**config.mk**
```make
export PLATFORM = asap7
export DESIGN_NAME = binary_to_gray_counter_flat
export DESIGN_NICKNAME = d
export VERILOG_FILES = /design/src/rtl/binary_to_gray_counter_if.sv /design/src/rtl/binary_to_gray_counter.sv /design/src/flat_wrapper.sv
export SDC_FILE = /design/constraint.sdc
export NUM_CORES = 1
export LEC_CHECK = 0
export ABC_AREA = 1
export CAP_MARGIN = 5
export CORE_MARGIN = 0.5
export CORE_UTILIZATION = 54
export CORNER = WC
export CTS_CLUSTER_SIZE = 16
export DETAILED_ROUTE_END_ITERATION = 12
export DONT_BUFFER_PORTS = 1
export HOLD_SLACK_MARGIN = 12.0
export MAX_ROUTING_LAYER = M5
export PLACE_DENSITY = 0.74
export SLEW_MARGIN = 25
export SYNTH_ARGS = -nofsm -noshare
export SYNTH_HDL_FRONTEND = slang
export SYNTH_SLANG_ARGS = --single-unit
```
**constraint.sdc**
```tcl
# times in ps, capacitances in fF
create_clock -name clk -period 310 [get_ports clk]
set_clock_uncertainty 10 [all_clocks]
set_input_delay 15.5 -clock clk [delete_from_list [all_inputs] [get_ports clk]]
set_output_delay 15.5 -clock clk [all_outputs]
set_load 2 [all_outputs]
```
**src/rtl/binary_to_gray_counter_if.sv**
```systemverilog
// Control and output bundle for binary_to_gray_counter.
// The dir signal exists only when GRAY_CNT_DOWN_EN is defined.
interface binary_to_gray_counter_if #(
    parameter int WIDTH = 4
);
    logic             en;
    logic             load;
    logic [WIDTH-1:0] load_bin;
`ifdef GRAY_CNT_DOWN_EN
    logic             dir;
`endif
    logic [WIDTH-1:0] bin_out;
    logic [WIDTH-1:0] gray_out;
    logic             tc;
    logic             gray_vld;

`ifdef GRAY_CNT_DOWN_EN
    modport master (output en, load, load_bin, dir, input bin_out, gray_out, tc, gray_vld);
    modport slave  (input en, load, load_bin, dir, output bin_out, gray_out, tc, gray_vld);
`else
    modport master (output en, load, load_bin, input bin_out, gray_out, tc, gray_vld);
    modport slave  (input en, load, load_bin, output bin_out, gray_out, tc, gray_vld);
`endif
endinterface

```
**src/rtl/binary_to_gray_counter.sv**
```systemverilog
// Registered binary counter with a matching registered Gray-code output.
// Define GRAY_CNT_DOWN_EN to build the dir input and down-counting.
module binary_to_gray_counter #(
    parameter int WIDTH = 4
) (
    input  logic                        clk,
    input  logic                        rst_n,
    binary_to_gray_counter_if.slave     bus
);
    localparam logic [WIDTH-1:0] ONE = {{(WIDTH-1){1'b0}}, 1'b1};

    logic [WIDTH-1:0] bin_q;
    logic [WIDTH-1:0] gray_q;
    logic             tc_q;
    logic             vld_q;
    logic [WIDTH-1:0] bin_d;
    logic             tc_d;
    logic             accept;

    // gray_vld has no ready partner: it pulses for exactly one cycle after
    // every edge that accepted a load or a step, whether or not the value moved.
    assign accept = bus.load | bus.en;

    always_comb begin
        bin_d = bin_q;
        if (bus.load) begin
            bin_d = bus.load_bin;
        end else if (bus.en) begin
`ifdef GRAY_CNT_DOWN_EN
            bin_d = bus.dir ? (bin_q + ONE) : (bin_q - ONE);
`else
            bin_d = bin_q + ONE;
`endif
        end
    end

`ifdef GRAY_CNT_DOWN_EN
    assign tc_d = bus.dir ? (&bin_d) : ~(|bin_d);
`else
    assign tc_d = &bin_d;
`endif

    // Gray is derived from the next binary value so both registers agree every cycle.
    always_ff @(posedge clk) begin
        if (!rst_n) begin
            bin_q  <= '0;
            gray_q <= '0;
            vld_q  <= 1'b0;
`ifdef GRAY_CNT_DOWN_EN
            tc_q   <= ~bus.dir;
`else
            tc_q   <= 1'b0;
`endif
        end else begin
            vld_q <= accept;
            if (accept) begin
                bin_q  <= bin_d;
                gray_q <= bin_d ^ (bin_d >> 1);
                tc_q   <= tc_d;
            end
        end
    end

    assign bus.bin_out  = bin_q;
    assign bus.gray_out = gray_q;
    assign bus.tc       = tc_q;
    assign bus.gray_vld = vld_q;
endmodule
```
**src/flat_wrapper.sv**
```systemverilog
// flat-port wrapper written by rule: the top's interface ports become plain ports
module binary_to_gray_counter_flat 
#(
    parameter int WIDTH = 4
)
  (clk, rst_n, bus_en, bus_load, bus_load_bin, bus_bin_out, bus_gray_out, bus_tc, bus_gray_vld);
  binary_to_gray_counter_if #(.WIDTH(WIDTH)) bus_i ();
  input  logic clk;
  input  logic rst_n;
  input wire logic [$bits(bus_i.en)-1:0] bus_en;
  input wire logic [$bits(bus_i.load)-1:0] bus_load;
  input wire logic [$bits(bus_i.load_bin)-1:0] bus_load_bin;
  output wire logic [$bits(bus_i.bin_out)-1:0] bus_bin_out;
  output wire logic [$bits(bus_i.gray_out)-1:0] bus_gray_out;
  output wire logic [$bits(bus_i.tc)-1:0] bus_tc;
  output wire logic [$bits(bus_i.gray_vld)-1:0] bus_gray_vld;
  assign bus_i.en = bus_en;
  assign bus_i.load = bus_load;
  assign bus_i.load_bin = bus_load_bin;
  assign bus_bin_out = bus_i.bin_out;
  assign bus_gray_out = bus_i.gray_out;
  assign bus_tc = bus_i.tc;
  assign bus_gray_vld = bus_i.gray_vld;
  binary_to_gray_counter #(.WIDTH(WIDTH)) u_core (.clk(clk), .rst_n(rst_n), .bus(bus_i));
endmodule
```
; ---- After elaboration in Yosys (flattened, before gate mapping)
; Index checks and enable logic that the tools add are counted.
[classes]
n_bitwise = 2
mux = 2
n_addsub = 1
n_reduce_logical = 1
[ops]
columns = cell, count
row1 = $mux W4, 2
row2 = $add A4 B1 Y4 const B, 1
row3 = $reduce_and A4 Y1, 1
row4 = $xor A4 B3 Y4, 1
row5 = $or A1 B1 Y1, 1
[word_totals]
output_inout_bits = 10
inputBits = 8
regBits = 10
elab_cells = 10

; ---- Logic depth before layout (Yosys ltp)
; Gate-level depths: netlist of run 1.
[depth]
ltp_word = 4
depth_mapped = 8

; ---- Worst setup path before layout of run 1
; OpenSTA, ideal clock, no wires.
[synth_path]
path_type = register -> register
from = reg u_core.bin_q[1] (netlist: u_core.bus.bin_out[1])
to = reg u_core.gray_q[2] (netlist: u_core.bus.gray_out[2])
period_less_slack_ps = 333.0
path_buffers = 0
path_slack_ps = -23.0
stages_incl_launch_ff = 7
arrival_time_ps = 293.0
required_time_ps = 270.0
setup_ps = 30.0
path_cell_list = DFFHQNx1 NOR2x1 NAND2x1 XOR2x2 AOI21x1 NOR2x1 NOR2x1
[synth_between]
elab_chain_len = 4
[synth_lines]
columns = element, line_no
row1 = from (decl), binary_to_gray_counter.sv:12  ; logic [WIDTH-1:0] bin_q;
row2 = from (signal assigned), binary_to_gray_counter.sv:57  ; bin_q <= bin_d;
row3 = $add A4 B1 Y4, binary_to_gray_counter.sv:32  ; bin_d = bin_q + ONE;
row4 = $mux W4, binary_to_gray_counter.sv:28  ; end else if (bus.en) begin
row5 = $mux W4, binary_to_gray_counter.sv:26  ; if (bus.load) begin
row6 = $xor A4 B3 Y4, binary_to_gray_counter.sv:58  ; gray_q <= bin_d ^ (bin_d >> 1);
row7 = to (signal assigned), binary_to_gray_counter.sv:58
row8 = to (decl), binary_to_gray_counter.sv:13  ; logic [WIDTH-1:0] gray_q;
; Every way passes these cells.
; A chain may end at the register's enable or synchronous reset.

; ---- Worst setup path in the final report of run 1
[layout_path]
from = reg u_core.bin_q[0] (netlist: u_core.bus.bin_out[0])
to = reg u_core.gray_q[2] (netlist: u_core.bus.gray_out[2])
; Same word-level chain as after synthesis.

==> impl_results.rst, run 1 <==
.. list-table::
   :header-rows: 1

   * - Metric
     - Value
   * - Initial cell density of the core
     - about 60%
   * - Average cell area after synthesis
     - 0.119 um^2
   * - Worst IR drop on VDD
     - 1.90 mV
   * - Top cell type by total area after synthesis
     - DFFHQNx1
   * - Hold WS
     - -35.0 ps
   * - Floorplan Core Area
     - 15.1 um^2
   * - Warnings from Yosys
     - 1
   * - Setup violation total in the final timing report
     - 4
   * - Startpoint of the worst hold path
     - bus_load
   * - Internal Power
     - 50.3 uW
   * - Post-route clock period utilization
     - 105%
   * - Maximum number of pins on one net before global-route repair
     - 10
   * - Via density per instance
     - 5.05
   * - Number of cells on the worst reg-to-reg path
     - 8
   * - DR pass1 iterations
     - 2
   * - Top_reg_cell synth
     - DFFHQNx1
   * - Result of the run
     - complete, but fails checks
   * - Path class of the lowest-slack min-delay path
     - in -> reg
   * - Routed via count
     - ~670
   * - Failing checks
     - hold timing, setup timing
   * - DRC violation count after routing
     - 0
   * - Worst slack, placed
     - -21.6 ps
   * - Worst R2R End
     - u_core.bus.gray_out[2]$_SDFFE_PN0P_
   * - Std cell rows
     - 14
   * - Max layer used
     - M5
   * - Number of buffers inserted during clock tree synthesis
     - 3
   * - Endpoint type of the worst setup path
     - flop
   * - Highest net fanout along the worst path
     - 6
   * - Hold path endpoint
     - u_core.bus.gray_out[2]$_SDFFE_PN0P_
   * - Most common library cells after synthesis
     - 12 x INVx1, 9 x AOI21x1, 9 x DFFHQNx1
   * - Switch share
     - between 30% and 40%
   * - Overall fraction of global-route tracks in use
     - 11.0%
   * - Buffer depth of the longest clock path
     - 2
   * - Hold Violations, Final
     - 2
   * - Unrepaired setup endpoints after global routing
     - true
   * - Root buffer selected by CTS
     - BUFx2
   * - Library cell with the highest instance count after synthesis
     - INVx1
   * - Layout overhead on the synthesized area
     - 35.5%
   * - Post-DP HPWL
     - 106 um
   * - Detailed router's first-iteration violation count
     - 4
   * - Post-route cell area
     - 12.1 um^2
   * - Least-Margin Pin Slew
     - 70.9 ps
   * - Flop2flop setup slack
     - -17 ps
   * - Post-detailed-route wirelength per cell
     - approximately 1.1 um
   * - Clock Latency Late Sink
     - 58 ps
   * - Number of diodes added for antenna fixing
     - 0
   * - Part of the power in the clock network
     - between 20% and 30%
   * - Fill cell count
     - 79
   * - Critical Setup Path Class
     - reg -> reg
   * - Share of power burned in registers
     - about two fifths
   * - Placer Congestion
     - between 0.5 and 0.6
   * - Ratio of cells with drive above 1 in the final layout
     - 48.6%
   * - M2 wire length
     - 58 um
   * - Fin worst setup slack
     - -16.6 ps
   * - Fraction of registers with async set or reset after synthesis
     - 0%
   * - Seq cells post-synth
     - 9
   * - Total die area
     - 25.6 um^2
   * - Worst slew slack as a fraction of its limit
     - 77.8%
   * - CTS tree
     - done
   * - Setup_tns
     - -50.8 ps
   * - Critical Path Start Type
     - flop
   * - Number of max-slew violations in the final report
     - 0
   * - Number of global-route vias before repair
     - 667
   * - Buffers added on ports
     - 0
   * - Data arrival at the endpoint of the critical path
     - 356 ps
   * - Achievable frequency
     - 3060 MHz
   * - Cell Area, Placed
     - slightly above 10 um^2
   * - Pwr dens
     - 6070 nW/um^2
   * - Number of sinks on the clock net
     - 9
   * - Util after Layout
     - approximately 80%
   * - Die Wd
     - between 5 and 6 um
   * - Sw Pwr
     - ~23 uW
   * - Lkg Pwr
     - 0.141 uW
   * - Height of the chip
     - a little over 5 um
   * - Area share of the largest cell type after synthesis
     - between 20% and 30%
   * - Hold Path Stages
     - 3
   * - Source of the worst register-to-register timing path
     - u_core.bus.bin_out[0]$_SDFFE_PN0P_
   * - Number of H-tree levels
     - 1
   * - Max cap viols
     - 0
   * - Drt total wl
     - about 150 um
   * - Wire length on M3
     - between 70 and 80 um
   * - Top-level port count
     - 18
   * - Wire length of the first global-routing pass
     - 248 um
   * - Required @ worst endpoint
     - 339 ps
   * - Distinct cell type count of the synthesized netlist
     - 18
   * - Period minus WS final
     - 327 ps
   * - Sequential area share after synthesis
     - 29.4%
   * - Post-synthesis instance area
     - slightly below 9 um^2
   * - Post-layout nets
     - roughly 110
   * - Post-synth net total
     - slightly above 80
   * - Antenna Nets Post-Route
     - 0
   * - Combinational power share
     - 30.9%
   * - Amount of wire on M4 after detailed routing
     - 9 um
   * - Clock-pin slew of the registers on the worst-case setup and hold paths
     - 30 ps
   * - Global-route congestion overflow total
     - 0
   * - Synth area leaders
     - DFFHQNx1 29%, AOI21x1 12%, OAI21x1 10%
   * - Gate count after technology mapping
     - 75
-- worst max path at each step --
stage / start / end / slack (ps) / cells past startpoint
finish: u_core.bus.bin_out[0]$_SDFFE_PN0P_ / u_core.bus.gray_out[2]$_SDFFE_PN0P_ / -17 / 8
global route: u_core.bus.bin_out[0]$_SDFFE_PN0P_ / u_core.bus.gray_out[0]$_SDFFE_PN0P_ / -22 / 7
CTS: u_core.bus.bin_out[0]$_SDFFE_PN0P_ / u_core.bus.gray_out[0]$_SDFFE_PN0P_ / -13 / 7
detailed placement: u_core.bus.bin_out[0]$_SDFFE_PN0P_ / u_core.bus.gray_out[2]$_SDFFE_PN0P_ / -22 / 6
global placement: u_core.bus.bin_out[0]$_SDFFE_PN0P_ / u_core.bus.tc$_SDFFE_PN0P_ / -17 / 7
floorplan: u_core.bus.bin_out[1]$_SDFFE_PN0P_ / u_core.bus.gray_out[2]$_SDFFE_PN0P_ / -16 / 6
-- final cells by class --
class,count,area [um^2],share of cell area [%]
multi-input combinational,46,5.15,42.6
sequential,9,2.62,21.7
timing repair buffer,28,2.25,18.6
inverter,18,0.962,7.96
tap,28,0.816,6.76
clock buffer,4,0.292,2.41
-- power by group through the flow --
| stage | Sequential [uW] | Clock, uW | Combinational, uW |
|---|---|---|---|
| finish | 30.5 | 20.1 | 22.7 |
| global route | 30.7 | 21.0 | 23.7 |
| CTS | 30.5 | 20.0 | 21.1 |
| detailed placement | 31.4 | 0 | 18.0 |
| global placement | 31.4 | 0 | 17.9 |
| floorplan | 31.6 | 0 | 15.7 |
-- critical path: stages, from the launching register on --
cell	delay, ps
DFFHQNx1	105
NOR2x2	39
INVx2	17
OAI21x1	20
AOI21x1	19
BUFx6f	34
AOI21x1	20
NOR2x1	22
NOR2x1	18
-- layer usage --
layer  global-route usage (%)  vias to the layer above
M4                       3.12                       12
M3                       16.4                       27
M5                       4.56                        0
M2                       17.6                      349
M1                          -                      284
M7                          -                        -
M6                          -                        0
-- repair_timing --
action	in CTS	in global routing
hold buffers	14	1
endpoints found under the setup margin	4	7
pin swaps	8	7
setup buffers	1	3
endpoints found under the hold margin	9	5
resized for setup	0	3
-- placed cells by master, fill, tap and decap left out --
| cell type | instances |
|---|---|
| XOR2x2 | 2 |
| AND2x2 | 8 |
| NAND3x1 | 2 |
| XNOR2x1 | 1 |
| NOR3x1 | 1 |
| NAND2x1 | 4 |
| BUFx3 | 4 |
| INVx1 | 12 |
| DFFHQNx1 | 9 |
| BUFx6f | 2 |
| NAND2x2 | 1 |
| AOI21x1 | 9 |
| OAI21x1 | 8 |
| INVx4 | 2 |
| AO21x1 | 2 |
| NOR2x2 | 2 |
| NOR2x1 | 6 |
| INVx2 | 2 |
| BUFx2 | 26 |
| INVx3 | 2 |
-- state kept, by name, summed over array words and instances (netlist names) --
name                 count
u_core.bus.bin_out       3
u_core.bus.gray_out      4
u_core.bus.gray_vld      1
u_core.bus.tc            1
-- cells by family after synthesis --
logic type,share of synthesized area (%)
buffers and inverters,13.6
and+or+nand+nor,27.3
DFF,29.4
AOI/OAI and AO/OA,24.2
xor gates and xnor gates,5.56
-- metrics by stage --
stage                     total power [uW]  instances
after floorplan                       47.4         75
after global placement                49.4        110
after detailed placement              49.4        110
after CTS                             71.6        129
after global routing                  75.4        133
final                                 73.3        133
Power figures use the tool's default switching activity.
==> run 2: changes to the inputs <==
- BUFFER_PORTS_ARGS: not set -> -buffer_cell BUFx4_ASAP7_75t_R
- CORE_UTILIZATION: 54 -> 46
- DONT_BUFFER_PORTS: 1 -> not set
==> impl_results.rst, run 2 (synthesis results as in run 1) <==
.. list-table::
   :header-rows: 1

   * - Metric
     - Value
   * - Result of the run
     - complete, but fails checks
   * - Failing checks
     - setup timing
   * - Std cell rows
     - 16
   * - Die Wd
     - 5.40 um
   * - Crit path max-delay cell type
     - DFFHQNx1
   * - Worst slew slack as a fraction of its limit
     - 67.9%
   * - Drt total wl
     - around 150 um
   * - Floorplan Core Area
     - 18.7 um^2
   * - Layout overhead on the synthesized area
     - 43.5%
   * - Setup violation total in the final timing report
     - 6
   * - Number of cells on the worst reg-to-reg path
     - 9
   * - Sw Pwr
     - 23.5 uW
   * - Worst IR drop on VDD
     - 2.07 mV
   * - Clock Latency Late Sink
     - 58 ps
   * - Lkg Pwr
     - approximately 0.16 uW
   * - Worst R2R End
     - u_core.bus.tc$_SDFFE_PN0P_
   * - Most frequent standard cell in the layout excluding fill and tap cells
     - BUFx4
   * - Achievable frequency
     - 3020 MHz
   * - Endpoint type of the worst setup path
     - flop
   * - Pwr dens
     - 5930 nW/um^2
   * - Global-route congestion overflow total
     - 0
   * - Number of diodes added for antenna fixing
     - 0
   * - Buffers added on ports
     - 17
   * - Post-layout nets
     - roughly 120
   * - Post-route clock period utilization
     - 107%
   * - Critical path cell sequence
     - BUFx3 -> INVx3 -> OAI21x1 -> AOI21x1 -> BUFx3 -> OAI21x1 -> NOR2x1 -> NAND2x1 -> AOI21x1
   * - Max cap viols
     - 0
   * - Root buffer selected by CTS
     - BUFx2
   * - Period minus WS final
     - 331 ps
   * - Highest net fanout along the worst path
     - 4
   * - Critical Setup Path Class
     - reg -> reg
   * - Number of global-route vias before repair
     - 699
   * - Top-level port count
     - 18
   * - Data arrival at the endpoint of the critical path
     - 359 ps
   * - Required @ worst endpoint
     - 337 ps
   * - Switch share
     - 30.9%
   * - Source of the critical timing path
     - u_core.bus.bin_out[1]$_SDFFE_PN0P_
   * - Wire length of the first global-routing pass
     - 258 um
   * - Buffer depth of the longest clock path
     - 2
   * - Share of power burned in registers
     - 40.4%
   * - Post-detailed-route wirelength per cell
     - roughly 1.1 um
   * - Kind of cell adding the most delay to the critical path
     - flip-flops
   * - Startpoint of the worst hold path
     - rst_n
   * - Antenna Nets Post-Route
     - 0
   * - Initial cell density of the core
     - 47.8%
   * - Number of max-slew violations in the final report
     - 0
   * - Routed via count
     - 665
   * - Critical Path Start Type
     - flop
   * - Worst stage delay on the critical path
     - 97 ps
   * - Number of sinks on the clock net
     - 9
   * - Placer Congestion
     - 0.493
   * - Maximum number of pins on one net before global-route repair
     - 10
   * - Clock-pin slew of the registers on the worst-case setup and hold paths
     - 29 ps
   * - Least-Margin Pin Slew
     - 103 ps
   * - Path class of the lowest-slack min-delay path
     - in -> reg
   * - Leading cell types in the layout, fill and taps excluded
     - 16 x BUFx4, 15 x BUFx2, 12 x INVx1, 9 x AOI21x1, 9 x DFFHQNx1
   * - Post-DP HPWL
     - between 100 and 150 um
   * - DR pass1 iterations
     - 2
   * - Total buffers and inverters traversed by the critical path
     - 3
   * - Util after Layout
     - 68.6%
   * - CTS tree
     - done
   * - Source of the worst register-to-register timing path
     - u_core.bus.bin_out[1]$_SDFFE_PN0P_
   * - Number of cells on the critical path
     - 9
   * - Number of H-tree levels
     - 1
   * - Number of buffers inserted during clock tree synthesis
     - 3
   * - Fin worst setup slack
     - -21.3 ps
   * - Detailed router's first-iteration violation count
     - 1
   * - DRC violation count after routing
     - 0
   * - Cell Area, Placed
     - 12.2 um^2
   * - Total die area
     - 29.2 um^2
   * - Capturing element of the worst setup path
     - u_core.bus.tc$_SDFFE_PN0P_
   * - Internal Power
     - 52.2 uW
   * - Fill cell count
     - 108
   * - Flop2flop setup slack
     - -21 ps
   * - Ratio of cells with drive above 1 in the final layout
     - 50.0%
   * - Post-route cell area
     - 12.8 um^2
   * - Unrepaired setup endpoints after global routing
     - true
   * - Hold Violations, Final
     - 0
   * - Via density per instance
     - around 4.8
   * - Overall fraction of global-route tracks in use
     - approximately a tenth
   * - Height of the chip
     - 5.40 um
   * - Combinational power share
     - 33.8%
   * - Part of the power in the clock network
     - between 20% and 30%
   * - Flip-flop count of the largest register, all copies and words added
     - 4
==> run 2: power groups by stage <==
stage | clock [uW] | sequential (uW) | combinational (uW)
2_1_floorplan | 0 | 31.6 | 15.7
3_5_place_dp | 0 | 31.6 | 24.8
4_1_cts | 19.9 | 30.6 | 26.0
3_3_place_gp | 0 | 31.6 | 24.6
6_report | 19.6 | 30.6 | 25.7
5_1_grt | 21.3 | 30.7 | 26.9
==> run 2: worst min-delay path by stage <==
stage | to | cells past startpoint
3_3_place_gp | u_core.bus.gray_out[2]$_SDFFE_PN0P_ | 3
5_1_grt | u_core.bus.gray_out[1]$_SDFFE_PN0P_ | 3
4_1_cts | u_core.bus.gray_out[1]$_SDFFE_PN0P_ | 3
3_5_place_dp | u_core.bus.gray_out[2]$_SDFFE_PN0P_ | 3
2_1_floorplan | u_core.bus.gray_out[2]$_SDFFE_PN0P_ | 2
6_report | u_core.bus.gray_out[1]$_SDFFE_PN0P_ | 3
==> run 2: routing by layer <==
layer / wire, um / global-route usage, %
M2: 54 / 13.8
M3: 72 / 15.6
M4: 12 / 2.71
M5: 8 / 4.84
M6: 0 / -
M7: 0 / -
==> run 2: area by class of cell <==
class                   count  area, um^2  area share [%]
clock buffers               4       0.292            2.28
inverters                  18       0.962            7.52
multi-input cells          46        5.15            40.2
flip-flops and latches      9        2.62            20.5
well taps                  32       0.933            7.29
repair buffers             31        2.84            22.2
==> run 2: tightest hold or removal path, stage by stage <==
cell     delay, ps
BUFx4           35
INVx1           32
AOI21x1         20
==> run 2: repair_timing <==
| item | in CTS | in global routing |
|---|---|---|
| hold buffers | 1 | 0 |
| resized for setup | 3 | 1 |
| endpoints found under the setup margin | 7 | 9 |
| setup buffers | 3 | 0 |
| hold endpoints to repair | 4 | 0 |
| pin swaps | 7 | 4 |
==> run 2: metrics by stage <==
stage	std cells	setup TNS [ps]	hold slack [ps]	setup slack [ps]	power, uW
finish	140	-73.8	12.5	-21.3	75.9
CTS	141	-78.2	13.2	-21.2	76.6
detailed placement	133	-102	55.1	-26.1	56.4
global placement	133	-61.1	54.5	-18.3	56.1
floorplan	75	-55.1	6.44	-16.0	47.4
global route	140	-161	12.8	-34.2	78.9
==> run 3: changes to the inputs <==
- PLACE_DENSITY: 0.74 -> 0.73
==> impl_results.rst, run 3 (synthesis results as in run 1) <==
.. list-table::
   :header-rows: 1

   * - Metric
     - Value
   * - Post-detailed-route wirelength per cell
     - between 0.9 and 1 um
   * - Total die area
     - 29.2 um^2
   * - Worst slew slack as a fraction of its limit
     - 69.5%
   * - Number of sinks on the clock net
     - 9
   * - Maximum number of pins on one net before global-route repair
     - 10
   * - Util after Layout
     - roughly two thirds
   * - Post-DP HPWL
     - 114 um
   * - Detailed router's first-iteration violation count
     - 3
   * - Height of the chip
     - 5.40 um
   * - Die Wd
     - around 5.4 um
   * - CTS tree
     - done
   * - M2 wire length
     - between 50 and 60 um
   * - Part of the power in the clock network
     - around a quarter
   * - Hold Violations, Final
     - 0
   * - Number of diodes added for antenna fixing
     - 0
   * - Failing checks
     - setup timing
   * - Number of H-tree levels
     - 1
   * - Fin worst setup slack
     - -15.6 ps
   * - Root buffer selected by CTS
     - BUFx2
   * - Number of buffers inserted during clock tree synthesis
     - 3
   * - Clock Latency Late Sink
     - between 50 and 60 ps
   * - Area occupied by multi-input gates
     - 5.21 um^2
   * - Period minus WS final
     - 326 ps
   * - Number of cells on the worst reg-to-reg path
     - 7
   * - Top-level port count
     - 18
   * - Critical Path Start Type
     - flop
   * - Leading cell types in the layout, fill and taps excluded
     - 17 x BUFx4, 12 x INVx1, 9 x AOI21x1, 9 x BUFx2, 9 x DFFHQNx1
   * - Fill cell count
     - roughly 110
   * - Wire length of the first global-routing pass
     - 242 um
   * - Switch share
     - 30.9%
   * - Data arrival at the endpoint of the critical path
     - around 350 ps
   * - Pwr dens
     - 5960 nW/um^2
   * - Clock-pin slew of the registers on the worst-case setup and hold paths
     - ~28 ps
   * - Number of max-slew violations in the final report
     - 0
   * - Overall fraction of global-route tracks in use
     - 8.84%
   * - Setup violation total in the final timing report
     - 4
   * - Buffer depth of the longest clock path
     - 2
   * - Worst slack, placed
     - -26.9 ps
   * - Highest net fanout along the worst path
     - 4
   * - Global-route congestion overflow total
     - 0
   * - Amount of wire on M4 after detailed routing
     - about 7 um
   * - Number of global-route vias before repair
     - about 660
   * - Internal Power
     - 52.4 uW
   * - Lkg Pwr
     - 0.163 uW
   * - Antenna Nets Post-Route
     - 0
   * - Combinational power share
     - 34.0%
   * - Achievable frequency
     - 3070 MHz
   * - Post-layout nets
     - 114
   * - Endpoint type of the worst setup path
     - flop
   * - Sw Pwr
     - about 23 uW
   * - Layout overhead on the synthesized area
     - 43.0%
   * - Placer Congestion
     - 0.503
   * - Via density per instance
     - 4.77
   * - Flip-flop count of the largest register, all copies and words added
     - 4
   * - Required @ worst endpoint
     - 335 ps
   * - Worst IR drop on VDD
     - 2.23 mV
   * - Floorplan Core Area
     - ~19 um^2
   * - Critical Setup Path Class
     - reg -> reg
   * - Register area
     - 2.62 um^2
   * - Least-Margin Pin Slew
     - roughly 98 ps
   * - Ratio of cells with drive above 1 in the final layout
     - 49.5%
   * - Buffers added on ports
     - 17
   * - Wire length on M3
     - ~65 um
   * - Routed via count
     - 653
   * - Hold Path Stages
     - 4
   * - Unrepaired setup endpoints after global routing
     - true
   * - Drt total wl
     - 135 um
   * - Initial cell density of the core
     - 47.8%
   * - Share of power burned in registers
     - 40.1%
   * - Path class of the lowest-slack min-delay path
     - in -> reg
   * - DR pass1 iterations
     - 2
   * - Post-route clock period utilization
     - 105%
   * - Most frequent standard cell in the layout excluding fill and tap cells
     - BUFx4
   * - Max cap viols
     - 0
   * - Std cell rows
     - 16
   * - DRC violation count after routing
     - 0
   * - Result of the run
     - complete, but fails checks
## run 3: cell count changes in the layout (fill, tap and decap cells not counted), sizes merged
cell,previous run,this run
BUF,35,32
## run 3: final timing paths
kind | start | endpoint | slack, ps
max reg2reg | u_core.bus.bin_out[0]$_SDFFE_PN0P_ | u_core.bus.tc$_SDFFE_PN0P_ | -16
min | bus_load | u_core.bus.gray_out[2]$_SDFFE_PN0P_ | 14
min reg2reg | u_core.bus.gray_out[0]$_SDFFE_PN0P_ | u_core.bus.gray_out[0]$_SDFFE_PN0P_ | 89
max | u_core.bus.bin_out[0]$_SDFFE_PN0P_ | u_core.bus.tc$_SDFFE_PN0P_ | -16
## run 3: repair_timing
item                                    4_1_cts  5_1_grt
endpoints found under the setup margin        6        6
pin swaps                                     8        3
hold buffers                                  1        0
setup buffers                                 3        1
resized for setup                             1        3
endpoints found under the hold margin         4        0
## run 3: per-layer routing
layer / GRT usage, % / share of wire, %
M2: 14.1 / 38
M3: 13.3 / 48
M4: 1.81 / 5.2
M5: 4.21 / 7.4
M6: - / 0
M7: - / 0
## run 3: final cells by class
cell class | count | area share (%)
well taps | 32 | 7.31
clock buffers | 4 | 2.29
repair buffers | 28 | 21.5
multi-input cells | 46 | 40.8
inverters | 18 | 7.54
flip-flops and latches | 9 | 20.6
## run 3: critical path, stage by stage (launching register included)
cell and delay (ps):
DFFHQNx1 103, NOR2x2 42, BUFx3 37, OAI21x1 31, OAI21x1 26, NOR2x1 20, NAND2x1 17, AOI21x1 18
## run 3: through the flow
step / total power [uW] / std cells / instance area, um^2 / TNS, ps / hold WS, ps
CTS: 75.2 / 136 / 12.5 / -72.4 / 15.1
finish: 76.0 / 137 / 12.8 / -46.9 / 14.4
floorplan: 47.4 / 75 / 8.92 / -55.1 / 6.44
detailed placement: 55.3 / 128 / 11.8 / -88.3 / 53.5
global route: 78.2 / 137 / 12.8 / -115 / 17.0
global placement: 55.2 / 128 / 11.8 / -86.1 / 54.1
## run 3: power groups by stage
stage | Clock (uW) | Combinational (uW) | Sequential [uW]
2_1_floorplan | 0 | 15.7 | 31.6
6_report | 19.7 | 25.8 | 30.5
5_1_grt | 20.5 | 27.2 | 30.6
3_3_place_gp | 0 | 23.6 | 31.6
4_1_cts | 19.5 | 25.1 | 30.6
3_5_place_dp | 0 | 23.7 | 31.6
